`src/rtl/buzzer_arbiter.sv`:
```
// rtl/buzzer_arbiter.sv - fixed-priority, preemptive four-source buzzer arbiter with tone and gap timing
module buzzer_arbiter #(
    parameter logic [15:0] HALF_0    = 16'd24000,
    parameter logic [15:0] HALF_1    = 16'd12000,
    parameter logic [15:0] HALF_2    = 16'd6000,
    parameter logic [15:0] HALF_3    = 16'd3000,
    parameter logic [7:0]  DUR_0     = 8'd40,
    parameter logic [7:0]  DUR_1     = 8'd40,
    parameter logic [7:0]  DUR_2     = 8'd150,
    parameter logic [7:0]  DUR_3     = 8'd20,
    parameter logic [7:0]  GAP_TICKS = 8'd10
) (
    input  logic       clk,
    input  logic       reset,
    input  logic       tick_en,
    input  logic [3:0] req,
    input  logic       mute,
    output logic       buzzer,
    output logic       busy,
    output logic [1:0] active_src,
    output logic [3:0] ack
);

    typedef enum logic [1:0] {IDLE, PLAY, GAP} state_t;

    state_t      state, state_nx;
    logic [3:0]  pending, eff, grant_oh;
    logic        grant;
    logic [1:0]  top, src_nx;
    logic [15:0] tone_cnt, tone_nx;
    logic        phase, phase_nx;
    logic [7:0]  dur_cnt, dur_nx, gap_cnt, gap_nx;

    function automatic logic [15:0] half_of(input logic [1:0] s);
        case (s)
            2'd0:    half_of = HALF_0;
            2'd1:    half_of = HALF_1;
            2'd2:    half_of = HALF_2;
            default: half_of = HALF_3;
        endcase
    endfunction

    function automatic logic [7:0] dur_of(input logic [1:0] s);
        logic [7:0] d;
        case (s)
            2'd0:    d = DUR_0;
            2'd1:    d = DUR_1;
            2'd2:    d = DUR_2;
            default: d = DUR_3;
        endcase
        dur_of = (d == 8'd0) ? 8'd1 : d;
    endfunction

    assign eff = pending | req;

    always_comb begin
        top = 2'd0;
        for (int i = 0; i < 4; i++) begin
            if (eff[i]) top = i[1:0];
        end
    end

    always_comb begin
        state_nx = state;
        tone_nx  = tone_cnt;
        phase_nx = phase;
        dur_nx   = dur_cnt;
        gap_nx   = gap_cnt;
        src_nx   = active_src;
        grant    = 1'b0;
        case (state)
            IDLE: begin
                if (eff != 4'd0) grant = 1'b1;
            end
            PLAY: begin
                // Preemption wins over any tone/duration bookkeeping this cycle
                if (eff != 4'd0 && top > active_src) begin
                    grant = 1'b1;
                end else begin
                    if (tone_cnt == 16'd0) begin
                        tone_nx  = half_of(active_src) - 16'd1;
                        phase_nx = ~phase;
                    end else begin
                        tone_nx = tone_cnt - 16'd1;
                    end
                    if (tick_en) begin
                        if (dur_cnt <= 8'd1) begin
                            if (GAP_TICKS != 8'd0) begin
                                state_nx = GAP;
                                gap_nx   = GAP_TICKS;
                            end else begin
                                state_nx = IDLE;
                            end
                        end else begin
                            dur_nx = dur_cnt - 8'd1;
                        end
                    end
                end
            end
            GAP: begin
                if (tick_en) begin
                    if (gap_cnt <= 8'd1) state_nx = IDLE;
                    else gap_nx = gap_cnt - 8'd1;
                end
            end
            default: state_nx = IDLE;
        endcase
        if (grant) begin
            state_nx = PLAY;
            src_nx   = top;
            tone_nx  = half_of(top) - 16'd1;
            phase_nx = 1'b1;
            dur_nx   = dur_of(top);
        end
        grant_oh = grant ? (4'b0001 << top) : 4'b0000;
    end

    always_ff @(posedge clk or posedge reset) begin
        if (reset) begin
            state      <= IDLE;
            pending    <= 4'd0;
            buzzer     <= 1'b0;
            busy       <= 1'b0;
            active_src <= 2'd0;
            ack        <= 4'd0;
            tone_cnt   <= 16'd0;
            phase      <= 1'b0;
            dur_cnt    <= 8'd0;
            gap_cnt    <= 8'd0;
        end else begin
            state      <= state_nx;
            pending    <= eff & ~grant_oh;
            ack        <= grant_oh;
            active_src <= src_nx;
            busy       <= (state_nx != IDLE);
            buzzer     <= (state_nx == PLAY) & phase_nx & ~mute;
            tone_cnt   <= tone_nx;
            phase      <= phase_nx;
            dur_cnt    <= dur_nx;
            gap_cnt    <= gap_nx;
        end
    end

endmodule

```
`config.mk`:
```
export PLATFORM = asap7
export DESIGN_NAME = buzzer_arbiter
export DESIGN_NICKNAME = d
export VERILOG_FILES = /design/src/rtl/buzzer_arbiter.sv
export SDC_FILE = /design/constraint.sdc
export NUM_CORES = 1
export LEC_CHECK = 0
export ABC_CLOCK_PERIOD_IN_PS = 447
export BUFFER_PORTS_ARGS = -buffer_cell BUFx2_ASAP7_75t_R
export CORE_AREA = 1 1 10.2 10.4
export CORNER = TC
export CTS_CLUSTER_DIAMETER = 20
export DETAILED_ROUTE_END_ITERATION = 12
export DIE_AREA = 0 0 11.2 11.4
export PLACE_DENSITY_LB_ADDON = 0.12
export SLEW_MARGIN = 5
export SYNTH_ARGS = -nofsm -noshare
export SYNTH_HDL_FRONTEND = slang
export SYNTH_SLANG_ARGS = --single-unit
```
`constraint.sdc`:
```
# times in ps, capacitances in fF
create_clock -name clk -period 447 [get_ports clk]
set_input_delay 67.05 -clock clk [delete_from_list [all_inputs] [get_ports clk]]
set_output_delay 67.05 -clock clk [all_outputs]
set_load 0.5 [all_outputs]
```
==> impl_results.md, run 1 <==
* Outcome: completed
* Distinct cell type count of the synthesized netlist at 36
* Post-route fraction of the period consumed by the critical path at 82.2%
* Library cell used as clock root buffer: BUFx2_ASAP7_75t_R
* Setup repair after global routing missed its margin: no
* Clock transition at path regs at between 40 and 50 ps
* Critical path peak fanout at 18
* Residual DRC at 0
* Part of the Yosys area used for sequential elements at 43.1%
* TritonCTS clock tree: built
* Crit path capture type: flip-flop
* M3 WL at ~400 um
* Detailed Place HPWL at around 560 um
* Total length of routed M4 wires at about 38 um
* Startpoint of the worst register-to-register path: active_src[0]
* Hold slack final at between 20 and 25 ps
* Count of input and output buffers at 15
* Number of warnings reported in the yosys synthesis log at 1
* Cell leakage power at 32.4 nW
* Effective utilization at floorplan at about half
* Hold_buf cts at 0
* Number of buffers inserted to repair setup after CTS at 0
* Clock latency on the worst-skew pair at approximately 56 ps
* Type of the most critical hold path: in -> reg
* Via Count at roughly 2,800
* Y dimension of the die at roughly 11 um
* Category of the critical setup timing path: reg -> reg
* Number of instances on the worst hold path at 3
* Fin Setup TNS at 0 ps
* Slew headroom at roughly 33%
* Htree depth at 2
* Final worst clock skew at between 5 and 6 ps
* Measured slew at the worst slew-check pin at ~220 ps
* Boundary pin count at 16
* Setup violation total in the final timing report at 0
* Power Density at 11,000 nW/um^2
* Overall routing resource usage at under 10%
* Worst setup slack before clock tree synthesis at between 60 and 70 ps
* Final standard cell utilization of the core at around 55%
* Via count of the first global-routing pass at approximately 2,600
* Site row count at 34
* Max stage delay on crit path at approximately 88 ps
* Final Hold Fails at 0
* Share of post-route cells with drive strength above 1 at 29.5%
* Final weighted congestion of routability-driven global placement at 0.548
* Wire length per cell after detailed routing at 1.81 um
* Top cell type by total area after synthesis: DFFASRHQNx1_ASAP7_75t_R
* TritonCTS Buffers at 5
* Cell with the largest stage delay on the worst path: DFFASRHQNx1_ASAP7_75t_R
* Portion of synthesized cell area occupied by the leading cell type at a little over two fifths
* Achievable clock frequency at about 2700 MHz
* Syn-to-layout area delta at 12.3%
* Die area at around 130 um^2
* Core region area at 83.8 um^2
* Vias per std cell at between 6 and 7
* Pins Over Slew Limit at 0
* Crit path time final at ~370 ps
* DR iter-0 viols at 43
* Total iterations of the first detailed-routing run at 3
* Highest ir drop seen on vdd at between 2 and 3 mV
* Synthesized cell area at roughly 41 um^2
* Reg-to-reg endpoint: dur_cnt[7]
* Antenna Diode Count at 0
* Library cell appearing most often on the critical path: OA211x2_ASAP7_75t_R
* Buf/Inv on CP at 0
* Worst setup SP type: flip-flop
* CTS resizes at 0
* Minimum setup slack among reg-to-reg paths at 80 ps
* # placed instances at roughly 410
* Gate count of the mapped netlist at approximately 290
* Post-synthesis async set-or-reset flop share at between 90% and 100%
* Critical path launch point: active_src[0]
* Max-capacitance violation count at 0
* Required time at the endpoint of the critical path at a little under 500 ps
* Maximum number of pins on one net before global-route repair at 48
* Count of nets left with antenna violations after detail routing at 0
* Final layout net count at around 350
* Dominant cells by area after synthesis: DFFASRHQNx1_ASAP7_75t_R, AND3x1_ASAP7_75t_R, NAND2x1_ASAP7_75t_R, OA21x2_ASAP7_75t_R, AND2x2_ASAP7_75t_R
* Filler instances at 450
* Overall overflow remaining after global route at 0
* Routed length on M2 at between 200 and 300 um
* Top Layer Used: M5
* Mapped Avg Cell Area at about 0.15 um^2
* Cell family with most CP delay: compound AO/OA/AOI/OAI gates
* Arrival time at the worst endpoint at 404 ps
* Most used flip-flop cell after synthesis: DFFASRHQNx1_ASAP7_75t_R
* Endpoint of the worst hold-timing path: buzzer
* Die width at 11.2 um
* Number of flip-flops and latches in the synthesized netlist at 47
* Maximum buffer depth of the clock tree at 2
* Cells along the critical path: NAND2x1, AO21x1, OA211x2, AO21x2, OR3x2, OA211x2, AOI21x1
* Min-delay src: mute
* Wire length of the first global-routing pass at 1.23 mm
* Length in cells of the worst reg-to-reg path at 7
* Worst path setup slack after routing at 79.6 ps
* Clock sink count at 47
* Total length of routed wires at ~750 um
* Post-route non-filler standard cell count at a little over 400
[cells in the final DEF, fill, tap and decap left out]
| master | netlist | final |
|---|---|---|
| AOI21x1_ASAP7_75t_R | 7 | 7 |
| AO32x1_ASAP7_75t_R | 3 | 3 |
| AND5x1_ASAP7_75t_R | 3 | 3 |
| INVx2_ASAP7_75t_R | 3 | 4 |
| AO21x1_ASAP7_75t_R | 19 | 19 |
| DFFASRHQNx1_ASAP7_75t_R | 47 | 47 |
| INVx4_ASAP7_75t_R | 0 | 1 |
| NAND3x1_ASAP7_75t_R | 2 | 2 |
| OR3x2_ASAP7_75t_R | 1 | 1 |
| BUFx10_ASAP7_75t_R | 0 | 1 |
| XOR2x2_ASAP7_75t_R | 6 | 6 |
| OAI22x1_ASAP7_75t_R | 6 | 6 |
| AND3x1_ASAP7_75t_R | 25 | 25 |
| XNOR2x2_ASAP7_75t_R | 7 | 7 |
| AO31x2_ASAP7_75t_R | 2 | 2 |
| OR2x2_ASAP7_75t_R | 9 | 9 |
| AND2x2_ASAP7_75t_R | 19 | 19 |
| AO221x1_ASAP7_75t_R | 2 | 2 |
| XOR2x1_ASAP7_75t_R | 1 | 1 |
| INVx1_ASAP7_75t_R | 26 | 25 |
| INVx3_ASAP7_75t_R | 1 | 1 |
| OA21x2_ASAP7_75t_R | 18 | 18 |
| BUFx3_ASAP7_75t_R | 0 | 3 |
| OR4x1_ASAP7_75t_R | 1 | 1 |
| AOI211x1_ASAP7_75t_R | 2 | 2 |
| NOR3x1_ASAP7_75t_R | 2 | 2 |
| AOI22x1_ASAP7_75t_R | 2 | 2 |
| AO22x1_ASAP7_75t_R | 2 | 2 |
| NOR2x1_ASAP7_75t_R | 10 | 10 |
| OA211x2_ASAP7_75t_R | 5 | 5 |
| AOI221x1_ASAP7_75t_R | 4 | 4 |
| TIEHIx1_ASAP7_75t_R | 1 | 47 |
| AND4x1_ASAP7_75t_R | 8 | 8 |
| AO21x2_ASAP7_75t_R | 3 | 3 |
| BUFx2_ASAP7_75t_R | 8 | 21 |
| OA22x2_ASAP7_75t_R | 1 | 1 |
| OR3x1_ASAP7_75t_R | 3 | 3 |
| NAND2x1_ASAP7_75t_R | 23 | 23 |
[worst min-delay path, cell delays in order]
cell	delay [ps]
BUFx2_ASAP7_75t_R	13
INVx1_ASAP7_75t_R	6
AND3x1_ASAP7_75t_R	13
[metal layers]
layer	GRT usage [%]	up-vias
M1	-	1057
M3	15.4	103
M5	1.85	0
M6	0	0
M2	17.3	1603
M7	0	-
M4	1.46	16
[cell families (layout without fill, tap and decap cells)]
family | Yosys count | in the layout | synth area share, %
AO/OA/AOI/OAI | 76 | 76 | 21.9
AND/OR/NAND/NOR | 106 | 106 | 23.7
XOR/XNOR | 14 | 14 | 5.46
flip-flops | 47 | 47 | 43.1
other | 1 | 47 | 0.106
buffers and inverters | 41 | 56 | 5.81
[worst max-delay path by stage]
stage / end / slack, ps / cells after the start
2_1_floorplan: tone_cnt[6] / 122 / 8
3_3_place_gp: dur_cnt[7] / 74 / 8
3_5_place_dp: dur_cnt[7] / 69 / 8
4_1_cts: dur_cnt[7] / 83 / 7
5_1_grt: dur_cnt[7] / 72 / 7
6_report: dur_cnt[7] / 80 / 7
[power by group]
| group | total (W) | internal, W | switching (W) |
|---|---|---|---|
| Clock | 0.0000636 | 0.0000241 | 0.0000395 |
| Sequential | 0.000210 | 0.000169 | 0.0000409 |
| Combinational | 0.000238 | 0.000121 | 0.000117 |
| Total | 0.000512 | 0.000314 | 0.000197 |
[cells in the mapped netlist (6+ instances only)]
library cell	n
AND2x2_ASAP7_75t_R	19
AOI21x1_ASAP7_75t_R	7
OR2x2_ASAP7_75t_R	9
XOR2x2_ASAP7_75t_R	6
XNOR2x2_ASAP7_75t_R	7
NAND2x1_ASAP7_75t_R	23
OA21x2_ASAP7_75t_R	18
AO21x1_ASAP7_75t_R	19
AND3x1_ASAP7_75t_R	25
OAI22x1_ASAP7_75t_R	6
AND4x1_ASAP7_75t_R	8
INVx1_ASAP7_75t_R	26
DFFASRHQNx1_ASAP7_75t_R	47
NOR2x1_ASAP7_75t_R	10
BUFx2_ASAP7_75t_R	8
[sequential cells by signal (all words and copies together), names as in the netlist]
name / cells
buzzer: 1
busy: 1
dur_cnt: 8
pending: 4
gap_cnt: 8
state: 2
ack: 4
phase: 1
active_src: 2
tone_cnt: 16
[stage by stage]
stage | instance area, um^2 | total power, W
after floorplan | 43.4 | 0.000427
after global placement | 45.7 | 0.000450
after detailed placement | 45.7 | 0.000452
after CTS | 46.5 | 0.000513
after global routing | 46.5 | 0.000533
final | 46.5 | 0.000512
[area by class of cell]
cell class                      count  area [um^2]  share of cell area, %
Clock buffer                        7        0.642                   1.38
Clock inverter                      1       0.0875                  0.188
Inverter                           30         1.40                   3.01
Multi-Input combinational cell    196         21.1                   45.4
Sequential cell                    47         17.8                   38.4
Tap cell                           68         1.98                   4.27
Tie cell                           47         2.06                   4.43
Timing Repair Buffer               18         1.36                   2.92
(Power assumes the default switching activity.)
==> run 2: changes to the inputs <==
--- a/config.mk
+++ b/config.mk
@@ -5,13 +5,14 @@
 export SDC_FILE = /design/constraint.sdc
 export NUM_CORES = 1
 export LEC_CHECK = 0
-export ABC_CLOCK_PERIOD_IN_PS = 447
+export ABC_AREA = 1
+export ABC_CLOCK_PERIOD_IN_PS = 300
 export BUFFER_PORTS_ARGS = -buffer_cell BUFx2_ASAP7_75t_R
-export CORE_AREA = 1 1 10.2 10.4
+export CORE_AREA = 1 1 10.7 10.9
 export CORNER = TC
 export CTS_CLUSTER_DIAMETER = 20
 export DETAILED_ROUTE_END_ITERATION = 12
-export DIE_AREA = 0 0 11.2 11.4
+export DIE_AREA = 0 0 11.7 11.9
 export PLACE_DENSITY_LB_ADDON = 0.12
 export SLEW_MARGIN = 5
 export SYNTH_ARGS = -nofsm -noshare
==> constraint.sdc (replaced) <==
# times in ps, capacitances in fF
create_clock -name clk -period 300 [get_ports clk]
set_input_delay 45 -clock clk [delete_from_list [all_inputs] [get_ports clk]]
set_output_delay 45 -clock clk [all_outputs]
set_load 0.5 [all_outputs]
==> run 2 against run 1 <==
Effect of this change: the flow now finishes with violations (negative setup slack); power up 140%; synthesized cell count increased by 25%; sequential power rose by 58%; global-route usage increased by 1.2 points; sequential cell count unchanged; first-iteration DRC count fell by 26%; final cell count up 41%; area after synthesis grew 12%; critical path type unchanged; wire length increased by 23%.
==> impl_results.md, run 2 <==
* Detailed Place HPWL at 721 um (was 559 um)
* Overall routing resource usage at 8.56% (was 7.40%)
* Mapped Avg Cell Area at 0.130 um^2 (was 0.145 um^2)
* Logic gate share of total power at 65.1% (was 46.5%)
* Net Sw Power at 0.000537 W (was 0.000197 W)
* Share of post-route cells with drive strength above 1 at 36.8% (was 29.5%)
* Wire length of the first global-routing pass at 1.54 mm (was 1.23 mm)
* Via Count at 3,549 (was 2,779)
* Max stage delay on crit path at 74 ps (was 88 ps)
* Measured slew at the worst slew-check pin at 208 ps (was 215 ps)
* Worst setup SP type: flip-flop (unchanged)
* Setup violation total in the final timing report at 28 (was 0)
* Die area at 139 um^2 (was 128 um^2)
* Total length of routed wires at 923 um (was 749 um)
* Vias per std cell at 6.09 (was 6.71)
* Y dimension of the die at 11.9 um (was 11.4 um)
* Via count of the first global-routing pass at 3,372 (was 2,567)
* Minimum setup slack among reg-to-reg paths at -30 ps (was 80 ps)
* Crit path time final at 330 ps (was 367 ps)
* Worst setup slack before clock tree synthesis at -25.7 ps (was 69.1 ps)
* Share of power burned in registers at 26.7% (was 41.1%)
* Part of the Yosys area used for sequential elements at 38.4% (was 43.1%)
* Htree depth at 2 (unchanged)
* Effective utilization at floorplan at 49.4% (about the same)
* Power Density at 20,500 nW/um^2 (was 11,000 nW/um^2)
* Failing checks: negative setup slack
* Antenna Diode Count at 0 (unchanged)
* Most common cell in the synthesized netlist: INVx1_ASAP7_75t_R (was DFFASRHQNx1_ASAP7_75t_R)
* Cell with the largest stage delay on the worst path: DFFASRHQNx1_ASAP7_75t_R (unchanged)
* Worst path setup slack after routing at -29.6 ps (was 79.6 ps)
* Clock transition at path regs at 42 ps (about the same)
* Clock network fraction of total power at 8.2% (was 12.4%)
* Min-delay src: mute (unchanged)
* Internal Power at 0.000709 W (was 0.000314 W)
* Final Hold Fails at 0 (unchanged)
* Pins Over Slew Limit at 0 (unchanged)
* # placed instances at 561 (was 406)
* TritonCTS Buffers at 5 (unchanged)
* Category of the critical setup timing path: reg -> reg (unchanged)
* Dominant cells by area after synthesis: DFFASRHQNx1_ASAP7_75t_R, NOR2x1_ASAP7_75t_R, NAND2x1_ASAP7_75t_R, OAI21x1_ASAP7_75t_R, INVx1_ASAP7_75t_R (was DFFASRHQNx1_ASAP7_75t_R, AND3x1_ASAP7_75t_R, NAND2x1_ASAP7_75t_R, OA21x2_ASAP7_75t_R, AND2x2_ASAP7_75t_R)
* Clock sink count at 47 (unchanged)
* Highest ir drop seen on vdd at 5.73 mV (was 2.87 mV)
* Endpoint of the worst hold-timing path: buzzer (unchanged)
* Number of warnings reported in the yosys synthesis log at 1 (unchanged)
* Wire length per cell after detailed routing at 1.58 um (was 1.81 um)
* Type of the most critical hold path: in -> reg (unchanged)
* Slew headroom at 34.8% (was 32.7%)
* DR iter-0 viols at 32 (was 43)
* Top cell type by total area after synthesis: DFFASRHQNx1_ASAP7_75t_R (unchanged)
* Post-route non-filler standard cell count at 583 (was 414)
* Biggest regs: tone_cnt: 16 flops, dur_cnt: 8 flops, gap_cnt: 8 flops (unchanged)
* Number of flip-flops and latches in the synthesized netlist at 47 (unchanged)
* Crit path capture type: flip-flop (unchanged)
* Portion of synthesized cell area occupied by the leading cell type at 38.4% (was 43.1%)
* Required time at the endpoint of the critical path at 341 ps (was 483 ps)
* Total iterations of the first detailed-routing run at 4 (was 3)
* Most used flip-flop cell after synthesis: DFFASRHQNx1_ASAP7_75t_R (unchanged)
* Final layout net count at 518 (was 353)
* Syn-to-layout area delta at 31.0% (was 12.3%)
* Final worst clock skew at 5.86 ps (was 5.76 ps)
* Most common cell after layout, fill and taps aside: BUFx3_ASAP7_75t_R
* Cell types with the highest counts after synthesis: INVx1_ASAP7_75t_R, DFFASRHQNx1_ASAP7_75t_R, NOR2x1_ASAP7_75t_R, NAND2x1_ASAP7_75t_R, OAI21x1_ASAP7_75t_R (was DFFASRHQNx1_ASAP7_75t_R, INVx1_ASAP7_75t_R, AND3x1_ASAP7_75t_R, NAND2x1_ASAP7_75t_R)
* Arrival time at the worst endpoint at 371 ps (was 404 ps)
* Maximum buffer depth of the clock tree at 2 (unchanged)
* Post-route fraction of the period consumed by the critical path at 110% (was 82.2%)
* Cell family with most CP delay: simple AND/OR/NAND/NOR gates (was compound AO/OA/AOI/OAI gates)
* Startpoint of the worst register-to-register path: tone_cnt[7] (was active_src[0])
* Buf/Inv on CP at 1 (was 0)
* Achievable clock frequency at 3030 MHz (was 2720 MHz)
* Core region area at 94.0 um^2 (was 83.8 um^2)
* Site row count at 36 (was 34)
* Switching power as a share of total power at 43.1% (was 38.6%)
* Cell leakage power at 51.9 nW (was 32.4 nW)
* Cells along the critical path: NAND2x1, NOR2x1, NAND2x2, NOR2x2, AOI21x1, OAI21x1, NOR2x1, INVx2, NOR2x2, NOR2x1, OAI21x1, AO21x2 (was NAND2x1, AO21x1, OA211x2, AO21x2, OR3x2, OA211x2, AOI21x1)
* Library cell appearing most often on the critical path: NOR2x1_ASAP7_75t_R (was OA211x2_ASAP7_75t_R)
* Length in cells of the worst reg-to-reg path at 12 (was 7)
* Number of instances on the worst hold path at 4 (was 3)
* Outcome: complete, but fails checks (was completed)
* Setup repair after global routing missed its margin: yes (was no)
* TritonCTS clock tree: built (unchanged)
* Critical path peak fanout at 8 (was 18)
* Distinct cell type count of the synthesized netlist at 33 (was 36)
* Clock latency on the worst-skew pair at 57 ps (was 56 ps)
* Count of nets left with antenna violations after detail routing at 0 (unchanged)
* Overall overflow remaining after global route at 0 (unchanged)
* Synthesized cell area at 46.4 um^2 (was 41.4 um^2)
* Reg with most FFs: tone_cnt (unchanged)
* Count of input and output buffers at 15 (unchanged)
* Commonest cells after routing, fill and taps aside: BUFx3_ASAP7_75t_R, INVx1_ASAP7_75t_R, DFFASRHQNx1_ASAP7_75t_R, TIEHIx1_ASAP7_75t_R, NOR2x1_ASAP7_75t_R (was DFFASRHQNx1_ASAP7_75t_R, TIEHIx1_ASAP7_75t_R, INVx1_ASAP7_75t_R, AND3x1_ASAP7_75t_R, NAND2x1_ASAP7_75t_R)
* Max-capacitance violation count at 0 (unchanged)
* Die width at 11.7 um (was 11.2 um)
* Post-synthesis async set-or-reset flop share at 100% (unchanged)
* Residual DRC at 0 (unchanged)
* Final weighted congestion of routability-driven global placement at 0.570 (was 0.548)
* Flip-flop count of the largest register after layout at 16 (unchanged)
* Library cell used as clock root buffer: BUFx2_ASAP7_75t_R (unchanged)
* Reg-to-reg endpoint: tone_cnt[9] (was dur_cnt[7])
* Final total power at 0.00125 W (was 0.000512 W)
* Boundary pin count at 16 (unchanged)
* Gate count of the mapped netlist at 356 (was 285)
* Maximum number of pins on one net before global-route repair at 48 (unchanged)
## run 2: cell families after synthesis
family                   Yosys count  share of synthesized area, %
adder cells (fa/ha/maj)            1                         0.283
XOR/XNOR                           6                          2.07
AND/OR/NAND/NOR                  148                          31.3
buffers and inverters             68                          7.70
flip-flops                        47                          38.4
AO/OA/AOI/OAI                     85                          20.2
other                              1                        0.0943
## run 2: how the worst max path moves through the flow
stage | endpoint | cells past startpoint | startpoint
after floorplan | tone_cnt[12] | 13 | tone_cnt[2]
after global placement | tone_cnt[8] | 13 | req[2]
after detailed placement | tone_cnt[12] | 12 | tone_cnt[1]
after CTS | tone_cnt[9] | 12 | tone_cnt[7]
after global routing | tone_cnt[9] | 12 | tone_cnt[7]
final | tone_cnt[9] | 12 | tone_cnt[7]
## run 2: area by class of cell
| cell class | count | area, um^2 |
|---|---|---|
| Clock buffer | 8 | 0.787 |
| Timing Repair Buffer | 107 | 9.59 |
| Multi-Input combinational cell | 241 | 25.6 |
| Tap cell | 72 | 2.10 |
| Inverter | 60 | 2.78 |
| Fill cell | 523 | 33.2 |
| Sequential cell | 47 | 17.8 |
| Timing Repair inverter | 1 | 0.0583 |
| Tie cell | 47 | 2.06 |
## run 2: power by group through the flow
stage	clock network [W]	logic [W]	registers, W
after global placement	0	0.000771	0.000338
after global routing	0.000107	0.000847	0.000337
final	0.000102	0.000811	0.000332
after CTS	0.000103	0.000798	0.000332
after detailed placement	0	0.000777	0.000339
after floorplan	0	0.000572	0.000344
## run 2: worst register-to-register path, stage by stage (launching register included)
cell	delay, ps
DFFASRHQNx1_ASAP7_75t_R	74
NAND2x1_ASAP7_75t_R	21
NOR2x1_ASAP7_75t_R	19
NAND2x2_ASAP7_75t_R	19
NOR2x2_ASAP7_75t_R	25
AOI21x1_ASAP7_75t_R	27
OAI21x1_ASAP7_75t_R	24
NOR2x1_ASAP7_75t_R	24
INVx2_ASAP7_75t_R	13
NOR2x2_ASAP7_75t_R	17
NOR2x1_ASAP7_75t_R	16
OAI21x1_ASAP7_75t_R	11
AO21x2_ASAP7_75t_R	22
## run 2: per-stage QoR
stage	TNS [ps]	instance area [um^2]	util, %	hold WS, ps
floorplan	-232	48.7	-	55.5
global placement	-374	58.1	61.9	58.8
detailed placement	-417	58.1	61.9	59.8
CTS	-388	60.1	64.0	1.96
global route	-745	60.8	64.7	5.84
finish	-461	60.8	64.7	5.76
## run 2: routing by layer
metal	wire, um	global-route usage (%)
M4	67	1.59
M5	14	1.83
M2	382	20.3
M7	0	0
M3	458	17.9
M6	0	0
## run 2: what timing repair did
action,4_1_cts,5_1_grt
endpoints found under the hold margin,0,1
hold buffers,0,1
gates resized for setup,5,5
pin swaps,28,13
cloned,2,0
endpoints found under the setup margin,31,35
setup buffers,11,3
==> run 3: changes to the inputs <==
--- a/config.mk
+++ b/config.mk
@@ -8,13 +8,14 @@
 export ABC_AREA = 1
 export ABC_CLOCK_PERIOD_IN_PS = 300
 export BUFFER_PORTS_ARGS = -buffer_cell BUFx2_ASAP7_75t_R
-export CORE_AREA = 1 1 10.7 10.9
+export CORE_AREA = 1 1 10.3 10.5
 export CORNER = TC
 export CTS_CLUSTER_DIAMETER = 20
+export CTS_CLUSTER_SIZE = 10
 export DETAILED_ROUTE_END_ITERATION = 12
-export DIE_AREA = 0 0 11.7 11.9
+export DIE_AREA = 0 0 11.3 11.5
 export PLACE_DENSITY_LB_ADDON = 0.12
-export SLEW_MARGIN = 5
+export SLEW_MARGIN = 20
 export SYNTH_ARGS = -nofsm -noshare
 export SYNTH_HDL_FRONTEND = slang
 export SYNTH_SLANG_ARGS = --single-unit
==> run 3 against run 2 <==
Effect of this change: the run still ends with negative setup slack unresolved; hold slack worse by 1.3 ps; global-route usage increased by 0.19 points; combinational power is 2.8% higher; clock-buffer cell count is 1 lower; setup slack better by 3.6 ps; utilization increased by 7.7 points; fmax increased by 1.1%; highest routed layer unchanged.
==> impl_results.md, run 3 (synthesis gave the netlist of run 2 again) <==
* Outcome: complete, but fails checks (unchanged)
* Failing checks: negative setup slack (unchanged)
* Internal Power at 0.000731 W (was 0.000709 W)
* Flip-flop count of the largest register after layout at 16 (unchanged)
* Length in cells of the worst reg-to-reg path at 12 (unchanged)
* Overall routing resource usage at 8.75% (was 8.56%)
* # placed instances at 560 (was 561)
* Final layout net count at 526 (was 518)
* Instance area at placement at 58.3 um^2 (was 58.1 um^2)
* Min-delay src: mute (unchanged)
* Clock transition at path regs at 45 ps (was 42 ps)
* Achievable clock frequency at 3070 MHz (was 3030 MHz)
* Highest ir drop seen on vdd at 5.95 mV (was 5.73 mV)
* TritonCTS clock tree: built (unchanged)
* Final design instance area without fill at 61.4 um^2 (was 60.8 um^2)
* Fin Setup TNS at -308 ps (was -461 ps)
* Most common cell after layout, fill and taps aside: BUFx3_ASAP7_75t_R (unchanged)
* Share of power burned in registers at 26.2% (was 26.7%)
* Syn-to-layout area delta at 32.3% (was 31.0%)
* Final Hold Fails at 0 (unchanged)
* Worst path setup slack after routing at -26.0 ps (was -29.6 ps)
* Setup repair after global routing missed its margin: yes (unchanged)
* Reg with most FFs: tone_cnt (unchanged)
* Worst setup slack before clock tree synthesis at -25.6 ps (was -25.7 ps)
* Post-route fraction of the period consumed by the critical path at 109% (was 110%)
* Critical path peak fanout at 5 (was 8)
* Slew headroom at 35.2% (was 34.8%)
* Total iterations of the first detailed-routing run at 3 (was 4)
* Htree depth at 2 (unchanged)
* Site row count at 34 (was 36)
* Count of input and output buffers at 15 (unchanged)
* Count of nets left with antenna violations after detail routing at 0 (unchanged)
* Number of instances on the worst hold path at 4 (unchanged)
* Library cell used as clock root buffer: BUFx2_ASAP7_75t_R (unchanged)
* Biggest regs: tone_cnt: 16 flops, dur_cnt: 8 flops, gap_cnt: 8 flops (unchanged)
* Antenna Diode Count at 0 (unchanged)
* DR iter-0 viols at 53 (was 32)
* Maximum buffer depth of the clock tree at 2 (unchanged)
* Die width at 11.3 um (was 11.7 um)
* Effective utilization at floorplan at 54.7% (was 49.4%)
* Vias per std cell at 5.96 (was 6.09)
* Core region area at 84.8 um^2 (was 94.0 um^2)
* Y dimension of the die at 11.5 um (was 11.9 um)
* Overall overflow remaining after global route at 0 (unchanged)
* Cell leakage power at 53.0 nW (was 51.9 nW)
* Minimum setup slack among reg-to-reg paths at -26 ps (was -30 ps)
* Arrival time at the worst endpoint at 373 ps (was 371 ps)
* Final worst clock skew at 6.91 ps (was 5.86 ps)
* Wire length per cell after detailed routing at 1.52 um (was 1.58 um)
* Worst setup SP type: flip-flop (unchanged)
* Setup violation total in the final timing report at 25 (was 28)
* Crit path capture type: flip-flop (unchanged)
* Clock sink count at 47 (unchanged)
* Pins Over Slew Limit at 0 (unchanged)
* Crit path time final at 326 ps (was 330 ps)
* Switching power as a share of total power at 42.3% (was 43.1%)
* Net Sw Power at 0.000536 W (was 0.000537 W)
* Detailed Place HPWL at 690 um (was 721 um)
* Share of post-route cells with drive strength above 1 at 37.8% (was 36.8%)
* Final standard cell utilization of the core at 72.4% (was 64.7%)
* TritonCTS Buffers at 5 (unchanged)
* Via Count at 3,501 (was 3,549)
* Clock network fraction of total power at 8.0% (was 8.2%)
* Total length of routed wires at 893 um (was 923 um)
* Reg-to-reg endpoint: tone_cnt[9] (unchanged)
* Max-capacitance violation count at 0 (unchanged)
* Type of the most critical hold path: in -> reg (unchanged)
* Clock latency on the worst-skew pair at 58 ps (was 57 ps)
* Measured slew at the worst slew-check pin at 208 ps (about the same)
* Power Density at 20,700 nW/um^2 (was 20,500 nW/um^2)
* Wire length of the first global-routing pass at 1.47 mm (was 1.54 mm)
* Commonest cells after routing, fill and taps aside: BUFx3_ASAP7_75t_R, INVx1_ASAP7_75t_R, DFFASRHQNx1_ASAP7_75t_R, TIEHIx1_ASAP7_75t_R, NOR2x1_ASAP7_75t_R (unchanged)
* Final weighted congestion of routability-driven global placement at 0.563 (was 0.570)
* Required time at the endpoint of the critical path at 347 ps (was 341 ps)
* Residual DRC at 0 (unchanged)
* Logic gate share of total power at 65.8% (was 65.1%)
* Via count of the first global-routing pass at 3,224 (was 3,372)
* Post-route non-filler standard cell count at 587 (was 583)
* Boundary pin count at 16 (unchanged)
* Category of the critical setup timing path: reg -> reg (unchanged)
* Startpoint of the worst register-to-register path: tone_cnt[2] (was tone_cnt[7])
* Maximum number of pins on one net before global-route repair at 48 (unchanged)
* Endpoint of the worst hold-timing path: buzzer (unchanged)
* Die area at 130 um^2 (was 139 um^2)
[run 3: cell count changes in the layout (fill, tap and decap cells not counted), sizes merged]
| cell | previous run | this run |
|---|---|---|
| BUF | 115 | 122 |
| NOR2 | 50 | 51 |
[run 3: power groups by stage]
stage / registers, W / clock network [W] / logic [W]
floorplan: 0.000344 / 0 / 0.000572
global placement: 0.000338 / 0 / 0.000774
detailed placement: 0.000339 / 0 / 0.000780
CTS: 0.000332 / 0.000104 / 0.000808
global route: 0.000336 / 0.000109 / 0.000871
finish: 0.000332 / 0.000101 / 0.000834
[run 3: critical path, stage by stage (launching register included)]
cell and delay, ps:
DFFASRHQNx1_ASAP7_75t_R 77, NAND2x2_ASAP7_75t_R 21, NOR2x1_ASAP7_75t_R 17, NAND2x2_ASAP7_75t_R 21, NOR2x2_ASAP7_75t_R 23, AOI21x1_ASAP7_75t_R 25, OAI21x1_ASAP7_75t_R 24, NOR2x1_ASAP7_75t_R 26
INVx2_ASAP7_75t_R 14, NOR2x2_ASAP7_75t_R 17, NOR2x1_ASAP7_75t_R 15, OAI21x1_ASAP7_75t_R 11, AO21x2_ASAP7_75t_R 21
[run 3: worst max path at each step]
stage	cells past startpoint	startpoint	endpoint	slack, ps
floorplan	13	tone_cnt[2]	tone_cnt[12]	-25
global placement	12	tone_cnt[1]	tone_cnt[14]	-25
detailed placement	12	tone_cnt[1]	tone_cnt[12]	-26
CTS	12	tone_cnt[1]	tone_cnt[9]	-22
global route	12	tone_cnt[2]	tone_cnt[9]	-37
finish	12	tone_cnt[2]	tone_cnt[9]	-26
[run 3: area by class of cell]
| cell class | count | area (um^2) |
|---|---|---|
| inverter | 60 | 2.78 |
| timing repair buffer | 115 | 10.4 |
| multi-input combinational | 242 | 25.6 |
| tie | 47 | 2.06 |
| fill | 462 | 23.4 |
| clock buffer | 7 | 0.714 |
| clock inverter | 1 | 0.0875 |
| tap | 68 | 1.98 |
| sequential | 47 | 17.8 |
[run 3: metrics by stage]
step	hold slack (ps)	total power (W)
after floorplan	55.5	0.000916
after global placement	58.6	0.00111
after detailed placement	59.2	0.00112
after CTS	1.78	0.00124
after global routing	1.23	0.00132
final	4.47	0.00127
[run 3: per-layer routing]
layer  wire [um]  GRT usage [%]
M3           439           16.7
M2           363           22.6
M5            10           1.58
M6             0              0
M4            79           2.18
M7             0              0
[run 3: what timing repair did]
action,CTS,global route
setup buffers,8,8
hold buffers,0,1
cloned,2,0
gates resized for setup,6,7
setup endpoints to repair,26,37
pin swaps,14,25
endpoints found under the hold margin,0,1
